[src/rtl/pago_pkg.sv]
// Shared encodings for the payment-execution block: FSM states, coin values
// and the debug snapshot exported by the top.
package pago_pkg;

  typedef enum logic [2:0] {
    ESP   = 3'b000,
    CAJA  = 3'b001,
    TARJ  = 3'b010,
    VUEL  = 3'b011,
    FIN   = 3'b100,
    FALLO = 3'b101
  } estado_t;

  localparam int unsigned V1  = 1;
  localparam int unsigned V5  = 5;
  localparam int unsigned V10 = 10;

  typedef struct packed {
    estado_t estado;
    logic    canc;
    logic    vuel_one;
    logic    vuel_zero;
    logic    tmo_one;
    logic    tmo_zero;
  } dbg_t;

  // Coins arriving in the same cycle all count; the worst case is 16.
  function automatic logic [4:0] valor_monedas(input logic m1, input logic m5,
                                               input logic m10);
    logic [4:0] v;
    v = 5'd0;
    if (m1)  v = v + 5'(V1);
    if (m5)  v = v + 5'(V5);
    if (m10) v = v + 5'(V10);
    return v;
  endfunction

endpackage

[src/rtl/contador_desc.sv]
// Loadable W-bit down-counter; holds at zero instead of wrapping.
module contador_desc #(
  parameter int W = 8
) (
  input  logic         clk,
  input  logic         rst,
  input  logic         load,
  input  logic [W-1:0] val,
  input  logic         dec,
  output logic         zero,
  output logic         one
);

  logic [W-1:0] cnt_q, cnt_d;

  always_comb begin
    cnt_d = cnt_q;
    if (load)
      cnt_d = val;
    else if (dec && (cnt_q != '0))
      cnt_d = cnt_q - W'(1);
  end

  always_ff @(posedge clk or posedge rst) begin
    if (rst) cnt_q <= '0;
    else     cnt_q <= cnt_d;
  end

  assign zero = (cnt_q == '0);
  assign one  = (cnt_q == W'(1));

endmodule

[src/rtl/cobro_pago.sv]
// Payment execution: collects cash against a latched price or waits for a card
// verdict, returns change one unit per cycle, then pulses OK or ERR.
module cobro_pago
  import pago_pkg::*;
#(
  parameter int W   = 8,
  parameter int TMO = 200
) (
  input  logic         clk,
  input  logic         reset,
  input  logic         EFE,
  input  logic         TAR,
  input  logic [W-1:0] PRECIO,
  input  logic         M1,
  input  logic         M5,
  input  logic         M10,
  input  logic         CAN,
  input  logic         APR,
  input  logic         RCH,
  output logic         OK,
  output logic         ERR,
  output logic         DEV,
  output logic [W-1:0] SALDO,
  output logic         OCUP,
  output dbg_t         dbg
);

  localparam logic [W-1:0] TMO_INI = W'(TMO - 1);

  // Handshake: none. EFE/TAR are levels sampled only in ESP; coin, CAN, APR
  // and RCH are single-cycle pulses sampled on the rising edge of clk.

  estado_t      estado_q, estado_d;
  logic [W-1:0] precio_q, precio_d;
  logic [W-1:0] saldo_q, saldo_d;
  logic         canc_q, canc_d;
  logic         ok_q, err_q, dev_q, ocup_q;

  logic         vuel_load, vuel_dec, vuel_zero, vuel_one;
  logic [W-1:0] vuel_val;
  logic         tmo_load, tmo_dec, tmo_zero, tmo_one;

  logic [W:0]   suma;
  logic [W-1:0] saldo_sat;
  logic [W-1:0] cambio;

  // Sum kept one bit wider so saturation and the price compare see the carry.
  always_comb begin
    suma      = {1'b0, saldo_q} + (W+1)'(valor_monedas(M1, M5, M10));
    saldo_sat = suma[W] ? {W{1'b1}} : suma[W-1:0];
    cambio    = W'(suma - {1'b0, precio_q});
  end

  always_comb begin
    estado_d  = estado_q;
    precio_d  = precio_q;
    saldo_d   = saldo_q;
    canc_d    = canc_q;
    vuel_load = 1'b0;
    vuel_val  = '0;
    vuel_dec  = 1'b0;
    tmo_load  = 1'b0;
    tmo_dec   = 1'b0;
    case (estado_q)
      ESP: begin
        if (EFE || TAR) begin
          precio_d = PRECIO;
          saldo_d  = '0;
          canc_d   = 1'b0;
          if (EFE) begin
            estado_d = CAJA;
          end else begin
            estado_d = TARJ;
            tmo_load = 1'b1;
          end
        end
      end
      CAJA: begin
        if (CAN) begin
          canc_d = 1'b1;
          if (saldo_q != '0) begin
            estado_d  = VUEL;
            vuel_load = 1'b1;
            vuel_val  = saldo_q;
          end else begin
            estado_d = FALLO;
          end
        end else begin
          saldo_d = saldo_sat;
          if (suma >= {1'b0, precio_q}) begin
            if (cambio != '0) begin
              estado_d  = VUEL;
              vuel_load = 1'b1;
              vuel_val  = cambio;
            end else begin
              estado_d = FIN;
            end
          end
        end
      end
      TARJ: begin
        tmo_dec = 1'b1;
        if (APR)
          estado_d = FIN;
        else if (RCH || CAN || tmo_zero)
          estado_d = FALLO;
      end
      VUEL: begin
        vuel_dec = 1'b1;
        // A zero count cannot occur on a legal path; leave rather than stall.
        if (vuel_one || vuel_zero)
          estado_d = canc_q ? FALLO : FIN;
      end
      FIN, FALLO: begin
        estado_d = ESP;
        saldo_d  = '0;
      end
      default: estado_d = ESP;
    endcase
  end

  always_ff @(posedge clk or posedge reset) begin
    if (reset) begin
      estado_q <= ESP;
      precio_q <= '0;
      saldo_q  <= '0;
      canc_q   <= 1'b0;
      ok_q     <= 1'b0;
      err_q    <= 1'b0;
      dev_q    <= 1'b0;
      ocup_q   <= 1'b0;
    end else begin
      estado_q <= estado_d;
      precio_q <= precio_d;
      saldo_q  <= saldo_d;
      canc_q   <= canc_d;
      ok_q     <= (estado_d == FIN);
      err_q    <= (estado_d == FALLO);
      dev_q    <= (estado_d == VUEL);
      ocup_q   <= (estado_d != ESP);
    end
  end

  contador_desc #(.W(W)) u_vuelto (
    .clk  (clk),
    .rst  (reset),
    .load (vuel_load),
    .val  (vuel_val),
    .dec  (vuel_dec),
    .zero (vuel_zero),
    .one  (vuel_one)
  );

  contador_desc #(.W(W)) u_timeout (
    .clk  (clk),
    .rst  (reset),
    .load (tmo_load),
    .val  (TMO_INI),
    .dec  (tmo_dec),
    .zero (tmo_zero),
    .one  (tmo_one)
  );

  assign OK    = ok_q;
  assign ERR   = err_q;
  assign DEV   = dev_q;
  assign OCUP  = ocup_q;
  assign SALDO = saldo_q;

  assign dbg.estado    = estado_q;
  assign dbg.canc      = canc_q;
  assign dbg.vuel_one  = vuel_one;
  assign dbg.vuel_zero = vuel_zero;
  assign dbg.tmo_one   = tmo_one;
  assign dbg.tmo_zero  = tmo_zero;

endmodule

[config.mk]
export PLATFORM = asap7
export DESIGN_NAME = cobro_pago
export DESIGN_NICKNAME = d
export VERILOG_FILES = /design/src/rtl/pago_pkg.sv /design/src/rtl/contador_desc.sv /design/src/rtl/cobro_pago.sv
export SDC_FILE = /design/constraint.sdc
export NUM_CORES = 1
export LEC_CHECK = 0
export ABC_CLOCK_PERIOD_IN_PS = 450
export BUFFER_PORTS_ARGS = -buffer_cell BUFx3_ASAP7_75t_R
export CAP_MARGIN = 10
export CELL_PAD_IN_SITES_DETAIL_PLACEMENT = 2
export CELL_PAD_IN_SITES_GLOBAL_PLACEMENT = 2
export CORE_UTILIZATION = 37
export CORNER = BC
export CTS_BUF_LIST = BUFx8_ASAP7_75t_R
export CTS_CLUSTER_SIZE = 16
export DETAILED_ROUTE_END_ITERATION = 8
export MAX_ROUTING_LAYER = M5
export PLACE_DENSITY_LB_ADDON = 0.1
export RECOVER_POWER = 50
export SLEW_MARGIN = 15
export SYNTH_ARGS = -nofsm -noshare
export SYNTH_HDL_FRONTEND = slang
export SYNTH_SLANG_ARGS = --single-unit
export TNS_END_PERCENT = 1
[constraint.sdc]
# times in ps, capacitances in fF
create_clock -name clk -period 450 [get_ports clk]
set_input_delay 90 -clock clk [delete_from_list [all_inputs] [get_ports clk]]
set_output_delay 90 -clock clk [all_outputs]
set_load 3 [all_outputs]
# [Yosys cells after proc, flatten, opt, wreduce, memory -nomap -nowiden]
# Cells that the tools add are included.
# W data, S select, Z words.
[totals] inputBits=18 register_bits=40 out_inout_bits=20 elab_cells=92
[classes] n_mux=40 order_cmp=1 add_sub_neg=6 eq_ne=13 n_reduce_logical=22
[ops] op="$mux W8" n=12
[ops] op="$reduce_bool A8 Y1" n=4
[ops] op="$mux W3" n=8
[ops] op="$pmux W8 S3" n=1
[ops] op="$eq A8 B1 Y1 const B" n=2
[ops] op="$logic_not A8 Y1" n=2
[ops] op="$sub A8 B1 Y8 const B" n=2
[ops] op="$mux W1" n=14
[ops] op="$eq A3 B3 Y1 const B" n=4
[ops] op="$pmux W3 S4" n=1
[ops] op="$mux W5" n=2
[ops] op="$add A8 B5 Y9" n=1
[ops] op="$eq A3 B2 Y1 const B" n=3
[ops] op="$ge A9 B8 Y1" n=1
[ops] op="$sub A8 B8 Y8" n=1
[ops] op="$ne A2 B2 Y1 const B" n=3
[ops] op="$reduce_and A3 Y1" n=2
[ops] op="$reduce_bool A2 Y1" n=3
[ops] op="$reduce_bool A3 Y1" n=2
[ops] op="$add A5 B3 Y5 const B" n=1
[ops] op="$add A5 B4 Y5 const B" n=1
[ops] op="$logic_or A1 B1 Y1" n=4
[ops] op="$eq A3 B1 Y1 const B" n=1
[ops] op="$logic_not A3 Y1" n=1
[ops] op="other kinds (5)" n=6

# [Logic depth before layout (Yosys ltp)]
[depth] depth_word=13 depth_mapped=16 depth_no_buf=15

# [Cells and area by module]
# Synthesis repeated with hierarchy kept, for this count alone.
[unflattened] hier_cells=408 hier_area_um2=52.969
[by_module_without_submodules] mod="cobro_pago" instances=1 cells_each=296 seq_area_each_um2=9.098 area_each_um2=36.902
[by_module_without_submodules] mod="contador_desc" instances=2 cells_each=56 seq_area_each_um2=3.033 area_each_um2=8.034

# [Worst setup path before layout]
# Ideal clock, no wire load.
[synth_timing] path_kind="input-to-reg" from="input port M1" to="register u_vuelto.cnt_q[6]" setup_slack_ps=-27.3 setup_ps=14.7 cell_stages=16 required_ps=435.3 n_path_buf=1 t_arrival_ps=462.6 path_cell_list="BUFx6f > OR2x2 > OA211x2 > NAND2x1 > AO21x1 > AO21x1 > NOR2x1 > INVx1 > FAx1 > NAND2x1 > AOI211x1 > OA211x2 > AND3x1 > NOR2x1 > AO211x2 > OA31x2"
[synth_via] elab_chain_cells=13 elab_cells_between_ends=19 cone_classes="add/sub: 4; order compare: 1; mux: 12; reduce/logical: 2"
[synth_lines] item="start: declaration" line_no="cobro_pago.sv:14" source="input logic M1,"
[synth_lines] item="$mux W1 *" line_no="pago_pkg.sv:32" source="if (m1) v = v + 5'(V1);"
[synth_lines] item="$add A5 B3 Y5" line_no="pago_pkg.sv:33" source="if (m5) v = v + 5'(V5);"
[synth_lines] item="$mux W5 *" line_no="pago_pkg.sv:33"
[synth_lines] item="$add A5 B4 Y5" line_no="pago_pkg.sv:34" source="if (m10) v = v + 5'(V10);"
[synth_lines] item="$mux W5 *" line_no="pago_pkg.sv:34"
[synth_lines] item="$add A8 B5 Y9 *" line_no="cobro_pago.sv:49" source="suma = {1'b0, saldo_q} + (W+1)'(valor_monedas(M1, M5, M10));"
[synth_lines] item="$sub A8 B8 Y8" line_no="cobro_pago.sv:51" source="cambio = W'(suma - {1'b0, precio_q});"
[synth_lines] item="$reduce_bool A8 Y1" line_no="cobro_pago.sv:91" source="if (cambio != '0) begin"
[synth_lines] item="$mux W8 / $mux W1 (equally long branches)" line_no="cobro_pago.sv:91"
[synth_lines] item="$mux W8 / $mux W1 (equally long branches)" line_no="cobro_pago.sv:90" source="if (suma >= {1'b0, precio_q}) begin"
[synth_lines] item="$mux W8 / $mux W1 (equally long branches)" line_no="cobro_pago.sv:79" source="if (CAN) begin"
[synth_lines] item="$mux W8 / $mux W1 (equally long branches)" line_no="cobro_pago.sv:64" source="case (estado_q)"
[synth_lines] item="$mux W8 / $reduce_bool A2 Y1 (equally long branches)"
[synth_lines] item="end signal: assignment" line_no="contador_desc.sv:26" source="else cnt_q <= cnt_d;"
[synth_lines] item="end: declaration" line_no="contador_desc.sv:14" source="logic [W-1:0] cnt_q, cnt_d;"
# Mark *: on every way between the ends. The rest lies on a longest branch, timed or not.
# A chain may end at the register's enable or synchronous reset.

# [Worst setup path in the final report]
[layout_timing] from="input port M1" to="register ok_q, in the netlist OK"
[layout_via] elab_chain_cells=13 elab_cells_between_ends=14 cone_classes="add/sub: 4; order compare: 1; eq/ne: 1; mux: 7; reduce/logical: 1"
[layout_lines] item="$mux W1 *" line_no="pago_pkg.sv:32"
[layout_lines] item="$add A5 B3 Y5" line_no="pago_pkg.sv:33"
[layout_lines] item="$mux W5 *" line_no="pago_pkg.sv:33"
[layout_lines] item="$add A5 B4 Y5" line_no="pago_pkg.sv:34"
[layout_lines] item="$mux W5 *" line_no="pago_pkg.sv:34"
[layout_lines] item="$add A8 B5 Y9 *" line_no="cobro_pago.sv:49"
[layout_lines] item="$sub A8 B8 Y8" line_no="cobro_pago.sv:51"
[layout_lines] item="$reduce_bool A8 Y1" line_no="cobro_pago.sv:91"
[layout_lines] item="$mux W3" line_no="cobro_pago.sv:91"
[layout_lines] item="$mux W3 *" line_no="cobro_pago.sv:90"
[layout_lines] item="$mux W3 *" line_no="cobro_pago.sv:79"
[layout_lines] item="$pmux W3 S4 *" line_no="cobro_pago.sv:64"
[layout_lines] item="$eq A3 B3 Y1 *" line_no="cobro_pago.sv:137" source="ok_q <= (estado_d == FIN);"
[layout_lines] item="end signal: assignment" line_no="cobro_pago.sv:137"
[layout_lines] item="end: declaration" line_no="cobro_pago.sv:37" source="logic ok_q, err_q, dev_q, ocup_q;"
# Marked as above.

==> flow_summary_export.csv <==
group,metric,value,unit
outcome,run_status,"finished, final reports clean",
clock_network,holdBufCountCts,0,
critical_path,cp-end-kind,"flop",
power_and_ir_drop,powerDensity,20270,nW/um^2
timing,finalSetupViolations,0,
critical_path,cp_max_fo,7,
global_routing,grt_pass1_wl,2016,microns
logic_synthesis,netlist_area,50.59,sq um
timing,slew_violations,0,
clock_network,numCtsBuffers,5,
drt,final_antenna_net_count,0,
timing,fmax,2441,MHz
logic_synthesis,syn_inst,387,
drt,num_vias,3959,
drt,wl_per_cell,2.307,microns
logic_synthesis,synth_xor_area_share,9.510,%
die,die_h,13.69,microns
logic_synthesis,seq_area_frac_synth,29.97,%
worst_hold_path,min_delay_path_depth,2,
timing,rsz0062_at_grt,"false",
logic_synthesis,synth_comb_area_leader,"simple AND/OR/NAND/NOR gates",
timing,fin_skew,3.998,ps
worst_hold_path,hold_class,"flop to flop",
finish,area_delta_synth_final,16.77,%
logic_synthesis,syn_area_per_cell,0.1307,sq um
critical_path,cp_slowest_cell,"AO32x2",
power_and_ir_drop,finalPower,1.198,mW
die,start_util,37.36,%
clock_network,cts_tree,"done",
logic_synthesis,yosysTopAreaCellShare,29.97,%
drt,drt-pass1-iter-count,2,
critical_path,cp_slowest_stage_delay,33,ps
critical_path,rr_endpoint,"u_vuelto.cnt_q[6]$_DFFE_PP0P_",
clock_network,path_clk_slew,17,ps
logic_synthesis,synthTopCellsByArea,"DFFASRHQNx1 (30%), XNOR2x2 (8.2%), OA21x2 (5.2%)",
drt,routed_wirelength,1276,microns
logic_synthesis,yosys_warnings,1,
global_routing,grt_pass1_vias,3799,
placed_design,numPortBuffers,37,
critical_path,path_class,"input pin to flop",
critical_path,r2r_start,"SALDO[4]$_DFFE_PP0P_",
finish,final_net_count,489,
logic_synthesis,synth_seq_cells,40,
critical_path,cp-start-kind,"input pin",
placed_design,place_hpwl,1012,microns
logic_synthesis,synth_area_leader_cell,"DFFASRHQNx1",
drt,drc_errors,0,
critical_path,ff2ff_setup_slack,47,ps
global_routing,grt_max_degree,41,
drt,routed_via_density,7.159,
finish,multiInputGateArea,32.06,sq um
critical_path,cp.required,472,ps
logic_synthesis,synth_compound_area_share,24.78,%
die,die-width,13.69,microns
global_routing,grt_usage,10.82,%
placed_design,routabilityCongestion,0.6023,
critical_path,cp.arrival,432,ps
power_and_ir_drop,ir_drop,0.003665,V
clock_network,clock_path_buffers,2,
die,core,135.4,sq um
finish,fillers,850,
logic_synthesis,yosys-top-cells-count,"DFFASRHQNx1 (40), INVx1 (34), AO21x1 (28)",
critical_path,crit_chain,"BUFx3, XNOR2x2, NOR2x1, FAx1, XNOR2x2, XNOR2x2, INVx1, FAx1, AO33x2, OR4x1, AO32x2, NAND3x1, AND2x2, AND4x1",
logic_synthesis,ys_async_sr_fraction,100.0,%
global_routing,grt_overflow,0,
critical_path,critPathBufInv,2,
worst_hold_path,hold_start,"u_timeout.cnt_q[7]$_DFFE_PP0P_",
die,core.rowCount,43,
clock_network,htree_num_levels,2,
timing,hold_viol,0,
finish,n_antenna_cell,0,
timing,fin_hold_ws,46.39,ps
logic_synthesis,yosysUniqueCellTypes,45,
timing,max_slew_margin,61.04,%
drt,drtIter0Drc,97,
finish,layout-drive-gt1-share,39.19,%
power_and_ir_drop,p_leak,35.22,nW
run,drv_cap,0,
logic_synthesis,synth_fa_ha_area_share,2.133,%
worst_hold_path,min_to,"u_timeout.cnt_q[7]$_DFFE_PP0P_",
finish,seq_area,15.16,sq um
placed_design,placedCellCount,542,
die,pin_count,38,
critical_path,cpMostUsedCell,"XNOR2x2",
logic_synthesis,yosys.area_share.simple,26.31,%
clock_network,ctsRootBufferMaster,"BUFx8",
critical_path,r2r_cells,16,
die,die_area,187.5,sq um
logic_synthesis,synth_ff_type,"DFFASRHQNx1",
clock_network,worstSkewPairLatency,39,ps
critical_path,crit_cells,14,
timing,worstMarginPinSlew,124.7,ps
finish,final_cells,553,
timing,fin_crit_sh,91.05,%
clock_network,cts_sinks,40,
timing,min_period,409.7,ps
logic_synthesis,synth_most_common_cell,"DFFASRHQNx1",
critical_path,critPathTopFamily,"simple AND/OR/NAND/NOR gates",
flip-flops by register name (all words and copies together) (netlist names):
name,cells
DEV,1
u_timeout.cnt_q,8
SALDO,8
estado_q,3
precio_q,8
OCUP,1
OK,1
ERR,1
canc_q,1
u_vuelto.cnt_q,8
tightest hold or removal path, stage by stage, from the launching register on:
cell	delay (ps)
DFFASRHQNx1	42
AO21x1	13
NAND2x1	5
per-layer routing:
layer | track usage (%) | wire (microns)
M2 | 20.32 | 542
M3 | 17.18 | 652
M4 | 1.540 | 66
M5 | 1.086 | 15
M6 | - | 0
M7 | - | 0
per-stage QoR:
step	util [%]	setup TNS [ps]	instance area (sq um)	setup slack, ps
2_1_floorplan	-	-5.832	52.87	-3.180
3_3_place_gp	42.71	-124.4	57.84	-17.41
3_5_place_dp	42.71	-191.4	57.84	-24.88
4_1_cts	43.46	0	58.86	12.61
5_1_grt	43.63	0	59.08	29.71
6_report	43.63	0	59.08	40.27
what timing repair did:
| action | in CTS | in global routing |
|---|---|---|
| setup endpoints to repair | 0 | 1 |
| setup buffers | 0 | 2 |
| resized for setup | 0 | 0 |
final cells by class:
| class | instances | share of cell area [%] |
|---|---|---|
| clock buffers | 5 | 1.481 |
| tie cells | 40 | 2.961 |
| repair buffers | 55 | 8.045 |
| clock inverters | 2 | 0.2468 |
| multi-input cells | 286 | 54.27 |
| flip-flops and latches | 40 | 25.67 |
| inverters | 39 | 3.085 |
| well taps | 86 | 4.245 |
cell usage in the layout (no fill, tap or decap), types with 7 or more instances in the layout:
cell type    count
BUFx3           46
DFFASRHQNx1     40
TIEHIx1         40
INVx1           34
AO21x1          26
OA21x2          26
XNOR2x2         26
AND3x1          25
OR3x1           24
NAND2x1         23
AND2x2          21
NOR2x1          14
AOI21x1         10
OA211x2         10
AND4x1           9
BUFx2            8
OR2x2            7
AO221x1          7
AO32x1           7
how the worst max path moves through the flow:
| stage | from | endpoint | slack (ps) |
|---|---|---|---|
| 2_1_floorplan | M1 | u_vuelto.cnt_q[6]$_DFFE_PP0P_ | -3 |
| 3_3_place_gp | M1 | OK$_DFF_PP0_ | -17 |
| 3_5_place_dp | M1 | OK$_DFF_PP0_ | -25 |
| 4_1_cts | M1 | OK$_DFF_PP0_ | 13 |
| 5_1_grt | M1 | OK$_DFF_PP0_ | 30 |
| 6_report | M1 | OK$_DFF_PP0_ | 40 |
power breakdown:
group	internal (mW)	switching (mW)
registers	0.207	0.0786
clock network	0.0525	0.0496
logic	0.426	0.384
kinds of logic after synthesis:
logic type	after synthesis
AO/OA/AOI/OAI	107
XOR/XNOR	30
adder cells (fa/ha/maj)	6
buffers and inverters	60
flip-flops	40
other	1
AND/OR/NAND/NOR	143
Note: power is estimated with default switching activity, not from simulation.
